## config.mk

```make
export PLATFORM = asap7
export DESIGN_NAME = timing_gen_flat
export DESIGN_NICKNAME = d
export VERILOG_FILES = /design/src/rtl/timing_gen_if.sv /design/src/rtl/timing_gen.sv /design/src/flat_wrapper.sv
export SDC_FILE = /design/constraint.sdc
export NUM_CORES = 1
export LEC_CHECK = 0
export BUFFER_PORTS_ARGS = -buffer_cell BUFx2_ASAP7_75t_R
export CORE_MARGIN = 1.2
export CORE_UTILIZATION = 50
export CORNER = TC
export DETAILED_ROUTE_END_ITERATION = 6
export PLACE_DENSITY = 0.75
export SLEW_MARGIN = 30
export SYNTH_ARGS = -nofsm -noshare
export SYNTH_HDL_FRONTEND = slang
export SYNTH_SLANG_ARGS = --single-unit
export TNS_END_PERCENT = 5
```

## constraint.sdc

```tcl
# times in ps, capacitances in fF
create_clock -name clk -period 340 [get_ports clk]
set_input_delay 51 -clock clk [delete_from_list [all_inputs] [get_ports clk]]
set_output_delay 51 -clock clk [all_outputs]
set_load 1 [all_outputs]
```

## src/rtl/timing_gen_if.sv

```systemverilog
// timing_gen_if -- signal bundle between the instruction-cycle sequencer and
// the hardwired controller that drives it.
//   qd                  start/continue request (rising edge acts)
//   short, long, stop   beat-control requests, looked at only in T4
//   t1..t4              one-hot phase pulses
//   w1..w3              one-hot current beat, zero while idle
//   running             sequencer active
//   icount              completed-instruction count (wraps at 255)
interface timing_gen_if;
    logic       qd;
    logic       short;
    logic       long;
    logic       stop;
    logic       t1;
    logic       t2;
    logic       t3;
    logic       t4;
    logic       w1;
    logic       w2;
    logic       w3;
    logic       running;
    logic [7:0] icount;

    modport master (
        output qd, short, long, stop,
        input  t1, t2, t3, t4, w1, w2, w3, running, icount
    );

    modport slave (
        input  qd, short, long, stop,
        output t1, t2, t3, t4, w1, w2, w3, running, icount
    );
endinterface

```

## src/rtl/timing_gen.sv

```systemverilog
// timing_gen -- instruction-cycle timing generator.
// Steps through phases T1..T4 within each beat (W1/W2/W3) while running.
// At the end of T4 the next beat is chosen from short/long, stop can halt
// the sequencer, and icount counts every return to W1.
// Ports:
//   clk   system clock, rising edge
//   clr   asynchronous active-high reset
//   bus   timing_gen_if.slave (qd/short/long/stop in; t*/w*/running/icount out)
//
// state   | meaning
// --------+-----------------------------------------------
// PH_T1   | first phase of the beat (also the idle phase)
// PH_T2   | second phase
// PH_T3   | third phase
// PH_T4   | last phase; beat control inputs sampled here
module timing_gen (
    input logic         clk,
    input logic         clr,
    timing_gen_if.slave bus
);

    typedef enum logic [1:0] {PH_T1, PH_T2, PH_T3, PH_T4} phase_t;
    typedef enum logic [1:0] {BEAT_W1, BEAT_W2, BEAT_W3} beat_t;

    phase_t     phase, phase_n;
    beat_t      beat, beat_n;
    logic       running, running_n;
    logic [7:0] icount, icount_n;
    logic       qd_prev;
    logic       start;
    logic [3:0] t_q;
    logic [2:0] w_q;

    always_comb begin
        start     = bus.qd & ~qd_prev;
        running_n = running;
        phase_n   = phase;
        beat_n    = beat;
        icount_n  = icount;
        if (!running) begin
            phase_n = PH_T1;
            if (start) running_n = 1'b1;
        end else begin
            case (phase)
                PH_T1: phase_n = PH_T2;
                PH_T2: phase_n = PH_T3;
                PH_T3: phase_n = PH_T4;
                PH_T4: begin
                    phase_n = PH_T1;
                    case (beat)
                        BEAT_W1: beat_n = bus.short ? BEAT_W1 : BEAT_W2;
                        BEAT_W2: beat_n = bus.long  ? BEAT_W3 : BEAT_W1;
                        default: beat_n = BEAT_W1;
                    endcase
                    if (bus.stop) running_n = 1'b0;
                    // an instruction completes whenever the beat returns to W1,
                    // even when the sequencer is stopping at this edge
                    if (beat_n == BEAT_W1) icount_n = icount + 8'd1;
                end
                default: phase_n = PH_T1;
            endcase
        end
    end

    // t/w outputs are registered from the next-state values so they line up
    // with phase/beat and drop to zero the instant clr asserts.
    always_ff @(posedge clk or posedge clr) begin
        if (clr) begin
            phase   <= PH_T1;
            beat    <= BEAT_W1;
            running <= 1'b0;
            icount  <= 8'd0;
            qd_prev <= 1'b1;
            t_q     <= 4'b0000;
            w_q     <= 3'b000;
        end else begin
            phase   <= phase_n;
            beat    <= beat_n;
            running <= running_n;
            icount  <= icount_n;
            qd_prev <= bus.qd;
            t_q     <= {running_n && (phase_n == PH_T1),
                        running_n && (phase_n == PH_T2),
                        running_n && (phase_n == PH_T3),
                        running_n && (phase_n == PH_T4)};
            w_q     <= {running_n && (beat_n == BEAT_W1),
                        running_n && (beat_n == BEAT_W2),
                        running_n && (beat_n == BEAT_W3)};
        end
    end

    assign bus.t1      = t_q[3];
    assign bus.t2      = t_q[2];
    assign bus.t3      = t_q[1];
    assign bus.t4      = t_q[0];
    assign bus.w1      = w_q[2];
    assign bus.w2      = w_q[1];
    assign bus.w3      = w_q[0];
    assign bus.running = running;
    assign bus.icount  = icount;

endmodule
```

## src/flat_wrapper.sv

```systemverilog
// flat-port wrapper written by rule: the top's interface ports become plain ports
module timing_gen_flat 
  (clk, clr, bus_qd, bus_short, bus_long, bus_stop, bus_t1, bus_t2, bus_t3, bus_t4, bus_w1, bus_w2, bus_w3, bus_running, bus_icount);
  timing_gen_if bus_i ();
  input logic clk;
  input logic clr;
  input wire logic [$bits(bus_i.qd)-1:0] bus_qd;
  input wire logic [$bits(bus_i.short)-1:0] bus_short;
  input wire logic [$bits(bus_i.long)-1:0] bus_long;
  input wire logic [$bits(bus_i.stop)-1:0] bus_stop;
  output wire logic [$bits(bus_i.t1)-1:0] bus_t1;
  output wire logic [$bits(bus_i.t2)-1:0] bus_t2;
  output wire logic [$bits(bus_i.t3)-1:0] bus_t3;
  output wire logic [$bits(bus_i.t4)-1:0] bus_t4;
  output wire logic [$bits(bus_i.w1)-1:0] bus_w1;
  output wire logic [$bits(bus_i.w2)-1:0] bus_w2;
  output wire logic [$bits(bus_i.w3)-1:0] bus_w3;
  output wire logic [$bits(bus_i.running)-1:0] bus_running;
  output wire logic [$bits(bus_i.icount)-1:0] bus_icount;
  assign bus_i.qd = bus_qd;
  assign bus_i.short = bus_short;
  assign bus_i.long = bus_long;
  assign bus_i.stop = bus_stop;
  assign bus_t1 = bus_i.t1;
  assign bus_t2 = bus_i.t2;
  assign bus_t3 = bus_i.t3;
  assign bus_t4 = bus_i.t4;
  assign bus_w1 = bus_i.w1;
  assign bus_w2 = bus_i.w2;
  assign bus_w3 = bus_i.w3;
  assign bus_running = bus_i.running;
  assign bus_icount = bus_i.icount;
  timing_gen u_core (.clk(clk), .clr(clr), .bus(bus_i));
endmodule
```

* Yosys cells after proc, flatten, opt, wreduce, memory -nomap -nowiden *
Index checks and enable logic that the tools add are counted.

storage, ports and cells
  register bits after elaboration = 21
  bits of input ports = 6
  output and inout bits = 16
  logic and storage cells = 45

cells by class
  $add $sub $neg = 1
  equality and inequality tests = 9
  multiplexer cells = 13
  bitwise operators = 2
  reduce and logical (&&, ||, !) cells = 13

operators by type and width
  kind                 count
  $mux 2               6
  $eq 2x2->1 const B   5
  $logic_not 2->1      5
  $add 8x1->8 const B  1
  $eq 2x1->1 const B   4
  $pmux 2 s4           1
  $logic_and 1x1->1    7
  $mux 1               5
  $pmux 2 s2           1
  $reduce_and 3->1     1
  $and 1x1->1          1
  $not 1->1            1

* Depth between registers and ports, before layout *
Gate-level depths: netlist of the first run.

  depth in word-level cells = 8
  depth in mapped cells = 6
  depth with buffers taken out = 6

* Worst setup path before layout of the first run *
No wires, ideal clock.

  path kind = flip-flop to flip-flop
  from = register u_core.phase[0]
  to = register u_core.icount[5], in the netlist u_core.bus.icount[5]
  setup time = 24.9 ps
  data arrival time = 243.3 ps
  required time = 315.1 ps
  path slack = 71.8 ps
  cell stages (with the launch flop) = 6
  buffers on the path = 1
  clock period less this slack = 268.2 ps
  path through = DFFASRHQNx1 -> OR3x1 -> OR5x1 -> BUFx3 -> OR4x1 -> XNOR2x1

on the way
  longest elaborated chain between the ends = 2

RTL lines
  item                               RTL line          source
  start: declaration                 timing_gen.sv:25  phase_t phase, phase_n;
  start signal: assignment           timing_gen.sv:77  phase <= phase_n;
  $eq 2x2->1                         timing_gen.sv:44  case (phase)
  $reduce_and 3->1 (no source line)  n/a
  end signal: assignment             timing_gen.sv:80  icount <= icount_n;
  end: declaration                   timing_gen.sv:28  logic [7:0] icount, icount_n;

No other way between the ends.
A chain may end at the register's enable or synchronous reset.

* Final worst setup path of the first run *
Same ends and word-level chain as after synthesis.

==> results by group, run 1 <==
Outcome
  – Status: finished, final reports clean

Yosys
  – Yosys top cell by area: DFFASRHQNx1
  – Most frequent cell after synthesis: INVx1
  – Post-synthesis cell area: 13.14 sq um
  – Post-synthesis register bit count: 21
  – Seq/Total Area, Yosys: 60.60%
  – Post-Synthesis Cells: 85
  – Post-synth top flop: DFFASRHQNx1
  – Synthesized area per cell: 0.1546 sq um
  – FFs w/ async S/R, synth: 100.0%
  – Yosys cell types: 19
  – Commonest cells post-synth: INVx1 (23), DFFASRHQNx1 (21), AND3x1 (9), AND2x2 (4), OR3x1 (4)
  – Top cells by area, synth: DFFASRHQNx1 (61%), INVx1 (7.7%), AND3x1 (6.0%)
  – Synthesis Warnings: 1
  – Yosys top cell area share: 60.60%

Critical path
  – Critical path class: reg -> reg
  – Reg2reg setup slack: 57 ps
  – Worst setup EP type: register
  – Required time worst endpoint: between 300 and 400 ps
  – CP arrival: 311 ps
  – CP startpoint kind: register
  – Critical Path Fanout Max: 6

Detailed routing
  – DRT iter0 DRCs: 11
  – DR WL/cell: 1.164 microns
  – Drt pass-1 iters: 2
  – Via density: 4.848
  – Routed WL: roughly 190 microns
  – Via count: 800
  – Antenna Violating Nets Remaining: 0
  – Residual DRC: 0

STA
  – Final setup fails: 0
  – FMAX: 3538 MHz
  – Final Worst Setup Slack: around 57 ps
  – Setup TNS: 0 ps
  – Slew Limit Fails: 0
  – Skew final: around 4.6 ps
  – Slew margin rel.: 47.10%
  – Final Cycle Share: about 83%
  – Slew @ Worst Pin: between 150 and 200 ps
  – Tmin final: 282.6 ps
  – Final number of hold-violating endpoints: 0
  – RSZ-0062 raised after global routing: false

Pwr
  – Pleak: 0.01030 uW
  – Internal power: between 150 and 200 uW
  – Share of power burned in registers: a little under half
  – Net Switching: 99.72 uW
  – Sw Ratio: 34.23%
  – Worst VDD drop: 6803 uV
  – Cell Pwr Density: 17210 nW/um^2
  – Logic pwr share: 39.4%
  – Clock share of power: between 10 and 15%

Global routing
  – Vias in the first global route: roughly 760
  – Largest net degree at the start of global routing: 22
  – First-pass GRT wire length: about 340 microns
  – GRT Residual Overflow: 0
  – Total track usage: about 4.6%

Die
  – Number of cell rows: 18
  – Core Region: 24.67 sq um
  – Die height: 7.525 microns
  – # IOs: 22
  – Initial core utilization: 53.25%
  – Die width: approximately 7.5 microns
  – Total Die Area: 56.63 sq um

Placement
  – Detailed placer's ending HPWL: 161.6 microns
  – IO buf count: 21
  – GPL Wtd Cong: 0.4793
  – Pre-CTS WS: about 60 ps
  – Number of placed cells counting well taps: 160

Hold path
  – Worst Hold Class: in -> reg

CTS
  – Deepest clock path buffer count: 2
  – Worst-Skew Late Latency: 47 ps
  – CTS tree: built
  – CTS buffer count: 3
  – H-tree levels: 1
  – Sink Count: 21
  – Root Driver: BUFx2
  – Post-cts gate resize count: 0
  – Worst-path clk slew: 36 ps
  – Cts hold-fix bufs: 1
  – Setup bufs post-CTS: 0

Final layout
  – Area Growth Syn to Fin: 28.85%
  – Fin util: 68.62%
  – Share of post-route cells with drive strength above 1: 27.91%
  – Final std cells w/o fill: 165
  – Nets: 136
  – Antenna cell count: 0

Job
  – Max-cap viol count: 0
-- power by group through the flow --
stage | Sequential, uW | Combinational [uW] | Clock (uW)
3_3_place_gp | 135 | 114 | 0
4_1_cts | 134 | 116 | 43.7
6_report | 134 | 115 | 43.0
3_5_place_dp | 136 | 116 | 0
2_1_floorplan | 133 | 85.3 | 0
5_1_grt | 136 | 123 | 46.0
-- final cells by class --
type                    instances  area, sq um
well taps                      36        1.050
clock buffers                   4       0.4228
inverters                      23        1.006
repair buffers                 22        1.604
tie cells                      21       0.9185
multi-input cells              38        3.966
fillers                       136        7.742
flip-flops and latches         21        7.961
-- cell usage in the layout, fill, tap and decap left out --
cell type / n
BUFx2: 25
INVx1: 23
DFFASRHQNx1: 21
TIEHIx1: 21
AND3x1: 9
OR3x1: 4
AND2x2: 4
XNOR2x1: 3
XNOR2x2: 3
NOR2x1: 3
OR4x1: 2
OAI21x1: 2
OR2x2: 2
AO21x1: 2
OR5x1: 1
AOI21x1: 1
NAND2x1: 1
OA21x2: 1
BUFx10: 1
-- critical path, cell delays in order (launching register included) --
cell         delay, ps
DFFASRHQNx1         83
OR3x1               47
OR5x1               70
OR4x1               49
XNOR2x1             15
-- path summary, 6_finish.rpt --
path                                                   from                                to  cells past startpoint
hold / removal                                       bus_qd          u_core.qd_prev$_DFF_PP1_                      2
min in group asynchronous                               clr           u_core.w_q[1]$_DFF_PP0_                      2
setup reg to reg                  u_core.phase[0]$_DFF_PP0_  u_core.bus.icount[5]$_DFFE_PP0P_                      4
max in group asynchronous                               clr          u_core.qd_prev$_DFF_PP1_                      2
setup / recovery                  u_core.phase[0]$_DFF_PP0_  u_core.bus.icount[5]$_DFFE_PP0P_                      4
hold reg to reg            u_core.bus.icount[7]$_DFFE_PP0P_  u_core.bus.icount[7]$_DFFE_PP0P_                      2
-- cell families (layout without fill, tap and decap cells) --
kind of cell,Yosys count,after routing,share of synthesized area [%]
DFF,21,21,60.60
other,1,21,0.3330
xor gates and xnor gates,6,6,7.658
buffers and inverters,25,49,8.879
and+or+nand+nor,26,26,17.76
AOI/OAI and AO/OA,6,6,4.772
-- metrics by stage --
step,hold slack [ps],instance area (sq um),power [uW]
floorplan,40.62,14.01,218.4
global placement,57.97,16.43,248.6
detailed placement,58.11,16.43,252.0
CTS,15.63,16.93,293.8
global route,13.29,16.93,304.6
finish,16.54,16.93,291.3
-- sequential cells by signal, summed over array words and instances (netlist names) --
signal and cells:
u_core.w_q 3, u_core.t_q 4, u_core.bus.running 1, u_core.bus.icount 8, u_core.qd_prev 1, u_core.phase 2
u_core.beat 2
-- layer usage --
layer | part of all wire (%) | vias up | GRT usage [%] | wire, microns
M7 | 0 | - | 0 | 0
M4 | 9.9 | 12 | 2.010 | 19
M2 | 37 | 425 | 9.624 | 71
M1 | - | 319 | - | -
M3 | 47 | 44 | 8.867 | 91
M6 | 0 | 0 | 0 | 0
M5 | 5.2 | 0 | 2.355 | 10
Power figures use the tool's default switching activity.
==> run 2: changes to the inputs <==
--- a/config.mk
+++ b/config.mk
@@ -7,7 +7,7 @@
 export LEC_CHECK = 0
 export BUFFER_PORTS_ARGS = -buffer_cell BUFx2_ASAP7_75t_R
 export CORE_MARGIN = 1.2
-export CORE_UTILIZATION = 50
+export CORE_UTILIZATION = 48
 export CORNER = TC
 export DETAILED_ROUTE_END_ITERATION = 6
 export PLACE_DENSITY = 0.75
==> constraint.sdc (replaced) <==
# times in ps, capacitances in fF
create_clock -name clk -period 260 [get_ports clk]
set_input_delay 39 -clock clk [delete_from_list [all_inputs] [get_ports clk]]
set_output_delay 39 -clock clk [all_outputs]
set_load 1 [all_outputs]
==> run 2 against run 1 <==
Net effect:
- sequential share of layout area fell by 1.1 points
- clock power fell by 1%
- non-clock buffer count rose by 6
- clock-buffer cell count did not move
- register-to-register slack worse by 46 ps
- design area rose by 2.3%
- clock skew shrank 0.32 ps
- global-route usage down 0.24 points
- routed wire length shrank 1.0%
- hold slack lost 9.2 ps
- largest power group unchanged
==> results by group, run 2 (synthesized netlist as in run 1, its figures left out) <==
Outcome
  – Status: finished, final reports clean

Pwr
  – Design Power: 376.5 uW (+29%)
  – Worst VDD drop: 8789 uV (+29%)
  – Cell Pwr Density: 21740 nW/um^2 (+26%)
  – Pleak: 0.01092 uW (+6.0%)

Final layout
  – Register name with the most flops: u_core.bus.icount
  – Area Growth Syn to Fin: 31.85%
  – Commonest non-fill, non-tap cell in the layout: BUFx2
  – Fin util: 68.75% (+0.13 points)
  – Max FFs per register: 8 (unchanged)
  – Fill cell count: 115 (-15%)
  – Largest regs: u_core.bus.icount x8, u_core.t_q x4, u_core.w_q x3
  – Most frequent cells in the layout: BUFx2 (26), INVx1 (23), DFFASRHQNx1 (21), TIEHIx1 (21), AND3x1 (9)
  – Area occupied by multi-input gates: 3.966 sq um (unchanged)
  – Antenna cell count: 0 (unchanged)
  – Share of post-route cells with drive strength above 1: 31.11% (+3.2 points)
  – Register area: 7.961 sq um (unchanged)
  – Nets: 142 (+4.4%)

Hold path
  – Worst Hold Class: in -> reg

Detailed routing
  – Via density: 4.754 (-1.9%)
  – Drt pass-1 iters: 2 (unchanged)
  – Residual DRC: 0 (unchanged)
  – DRT iter0 DRCs: 36 (+25)
  – Antenna Violating Nets Remaining: 0 (unchanged)
  – Routed WL: 190 microns (-1.0%)
  – Via count: 813 (+1.6%)
  – DR WL/cell: 1.111 microns (-4.5%)

Die
  – Die height: 7.631 microns (+1.4%)
  – Number of cell rows: 18 (unchanged)
  – Core Region: 25.19 sq um (+2.1%)
  – # IOs: 22 (unchanged)
  – Total Die Area: 58.23 sq um (+2.8%)
  – Die width: 7.631 microns (+1.4%)
  – Initial core utilization: 52.14% (-1.1 points)

STA
  – Skew final: 4.331 ps (-0.3158 ps)
  – Slew margin rel.: 65.10% (+18 points)
  – Final Cycle Share: 95.81% (+13 points)
  – FMAX: 4014 MHz (+13%)
  – RSZ-0062 raised after global routing: false
  – Final setup fails: 0 (unchanged)
  – Slew @ Worst Pin: 111.7 ps (-57.62 ps)
  – Slew Limit Fails: 0 (unchanged)
  – Setup TNS: 0 ps (unchanged)
  – Final number of hold-violating endpoints: 0 (unchanged)
  – Tmin final: 249.1 ps (-33.53 ps)
  – Final Worst Setup Slack: 10.89 ps (-46.47 ps)

Global routing
  – Largest net degree at the start of global routing: 15 (-32%)
  – First-pass GRT wire length: 333 microns (-1.2%)
  – Vias in the first global route: 794 (+5.2%)
  – Total track usage: 4.386% (-0.24 points)
  – GRT Residual Overflow: 0 (unchanged)

Critical path
  – Critical path class: reg -> reg
  – CP arrival: 278 ps (-33 ps)
  – Worst setup EP type: register
  – Critical Path Fanout Max: 6 (unchanged)
  – CP startpoint kind: register
  – Required time worst endpoint: 289 ps (-80 ps)

CTS
  – Worst-Skew Late Latency: 46 ps (about the same)
  – Post-cts gate resize count: 0 (unchanged)
  – Deepest clock path buffer count: 2 (unchanged)
  – Sink Count: 21 (unchanged)
  – Root Driver: BUFx2
  – CTS tree: built
  – CTS buffer count: 3 (unchanged)
  – Worst-path clk slew: 32 ps (-4 ps)
  – H-tree levels: 1 (unchanged)

Placement
  – GPL Wtd Cong: 0.4910 (+2.4%)
  – Pre-CTS WS: 9.591 ps (-50.34 ps)
  – Detailed placer's ending HPWL: 158.8 microns (-1.7%)
  – IO buf count: 21 (unchanged)

Job
  – Max-cap viol count: 0 (unchanged)
[run 2: cell count changes in the layout (fill, tap and decap cells not counted), sizes merged]
cell  delta
BUF      +6
[run 2: where the power goes]
| group | internal (uW) | switching [uW] | total [uW] | leakage [uW] |
|---|---|---|---|---|
| clock | 15.7 | 26.6 | 42.4 | 0.000273 |
| combinational | 86.9 | 78.5 | 165 | 0.00700 |
| sequential | 144 | 24.4 | 169 | 0.00365 |
| total | 247 | 130 | 376 | 0.0109 |
[run 2: routing by layer]
| layer | vias up | wire (microns) | track usage, % |
|---|---|---|---|
| M1 | 330 | - | - |
| M2 | 413 | 70 | 10.11 |
| M3 | 59 | 82 | 7.834 |
| M4 | 11 | 28 | 1.905 |
| M5 | 0 | 8 | 1.880 |
| M6 | 0 | 0 | 0 |
| M7 | - | 0 | 0 |
[run 2: final cells by class]
class                           instances  area share, %
Clock buffer                            4          1.684
Inverter                               23          5.808
Multi-Input combinational cell         38          22.90
Sequential cell                        21          45.96
Tap cell                               36          6.061
Tie cell                               21          5.303
Timing Repair Buffer                   28          12.29
[run 2: worst paths after layout]
kind	start	to	slack (ps)	cells after the start
worst max-delay path	u_core.bus.running$_DFF_PP0_	u_core.bus.icount[5]$_DFFE_PP0P_	11	4
worst min-delay path	bus_qd	u_core.qd_prev$_DFF_PP1_	7	2
worst max register to register	u_core.bus.running$_DFF_PP0_	u_core.bus.icount[5]$_DFFE_PP0P_	11	4
worst min register to register	u_core.bus.icount[7]$_DFFE_PP0P_	u_core.bus.icount[7]$_DFFE_PP0P_	65	2
max in group asynchronous	clr	u_core.bus.icount[6]$_DFFE_PP0P_	176	3
min in group asynchronous	clr	u_core.w_q[2]$_DFF_PP0_	12	2
[run 2: per-stage QoR]
step           hold slack (ps)  cells  area [sq um]
2_1_floorplan            28.62    105         14.01
3_3_place_gp             46.03    164         16.78
3_5_place_dp             46.16    164         16.78
4_1_cts                  6.691    169         17.15
5_1_grt                  3.821    171         17.32
6_report                 7.340    171         17.32
[run 2: repair_timing]
item | CTS | global route
setup endpoints to repair | 0 | 2
hold buffers | 1 | 0
endpoints found under the hold margin | 1 | 0
setup buffers | 0 | 2
[run 2: worst max-delay path: stages (launching register included)]
cell         delay, ps
DFFASRHQNx1         67
OR3x1               43
OR5x1               60
OR4x1               47
XNOR2x1             14
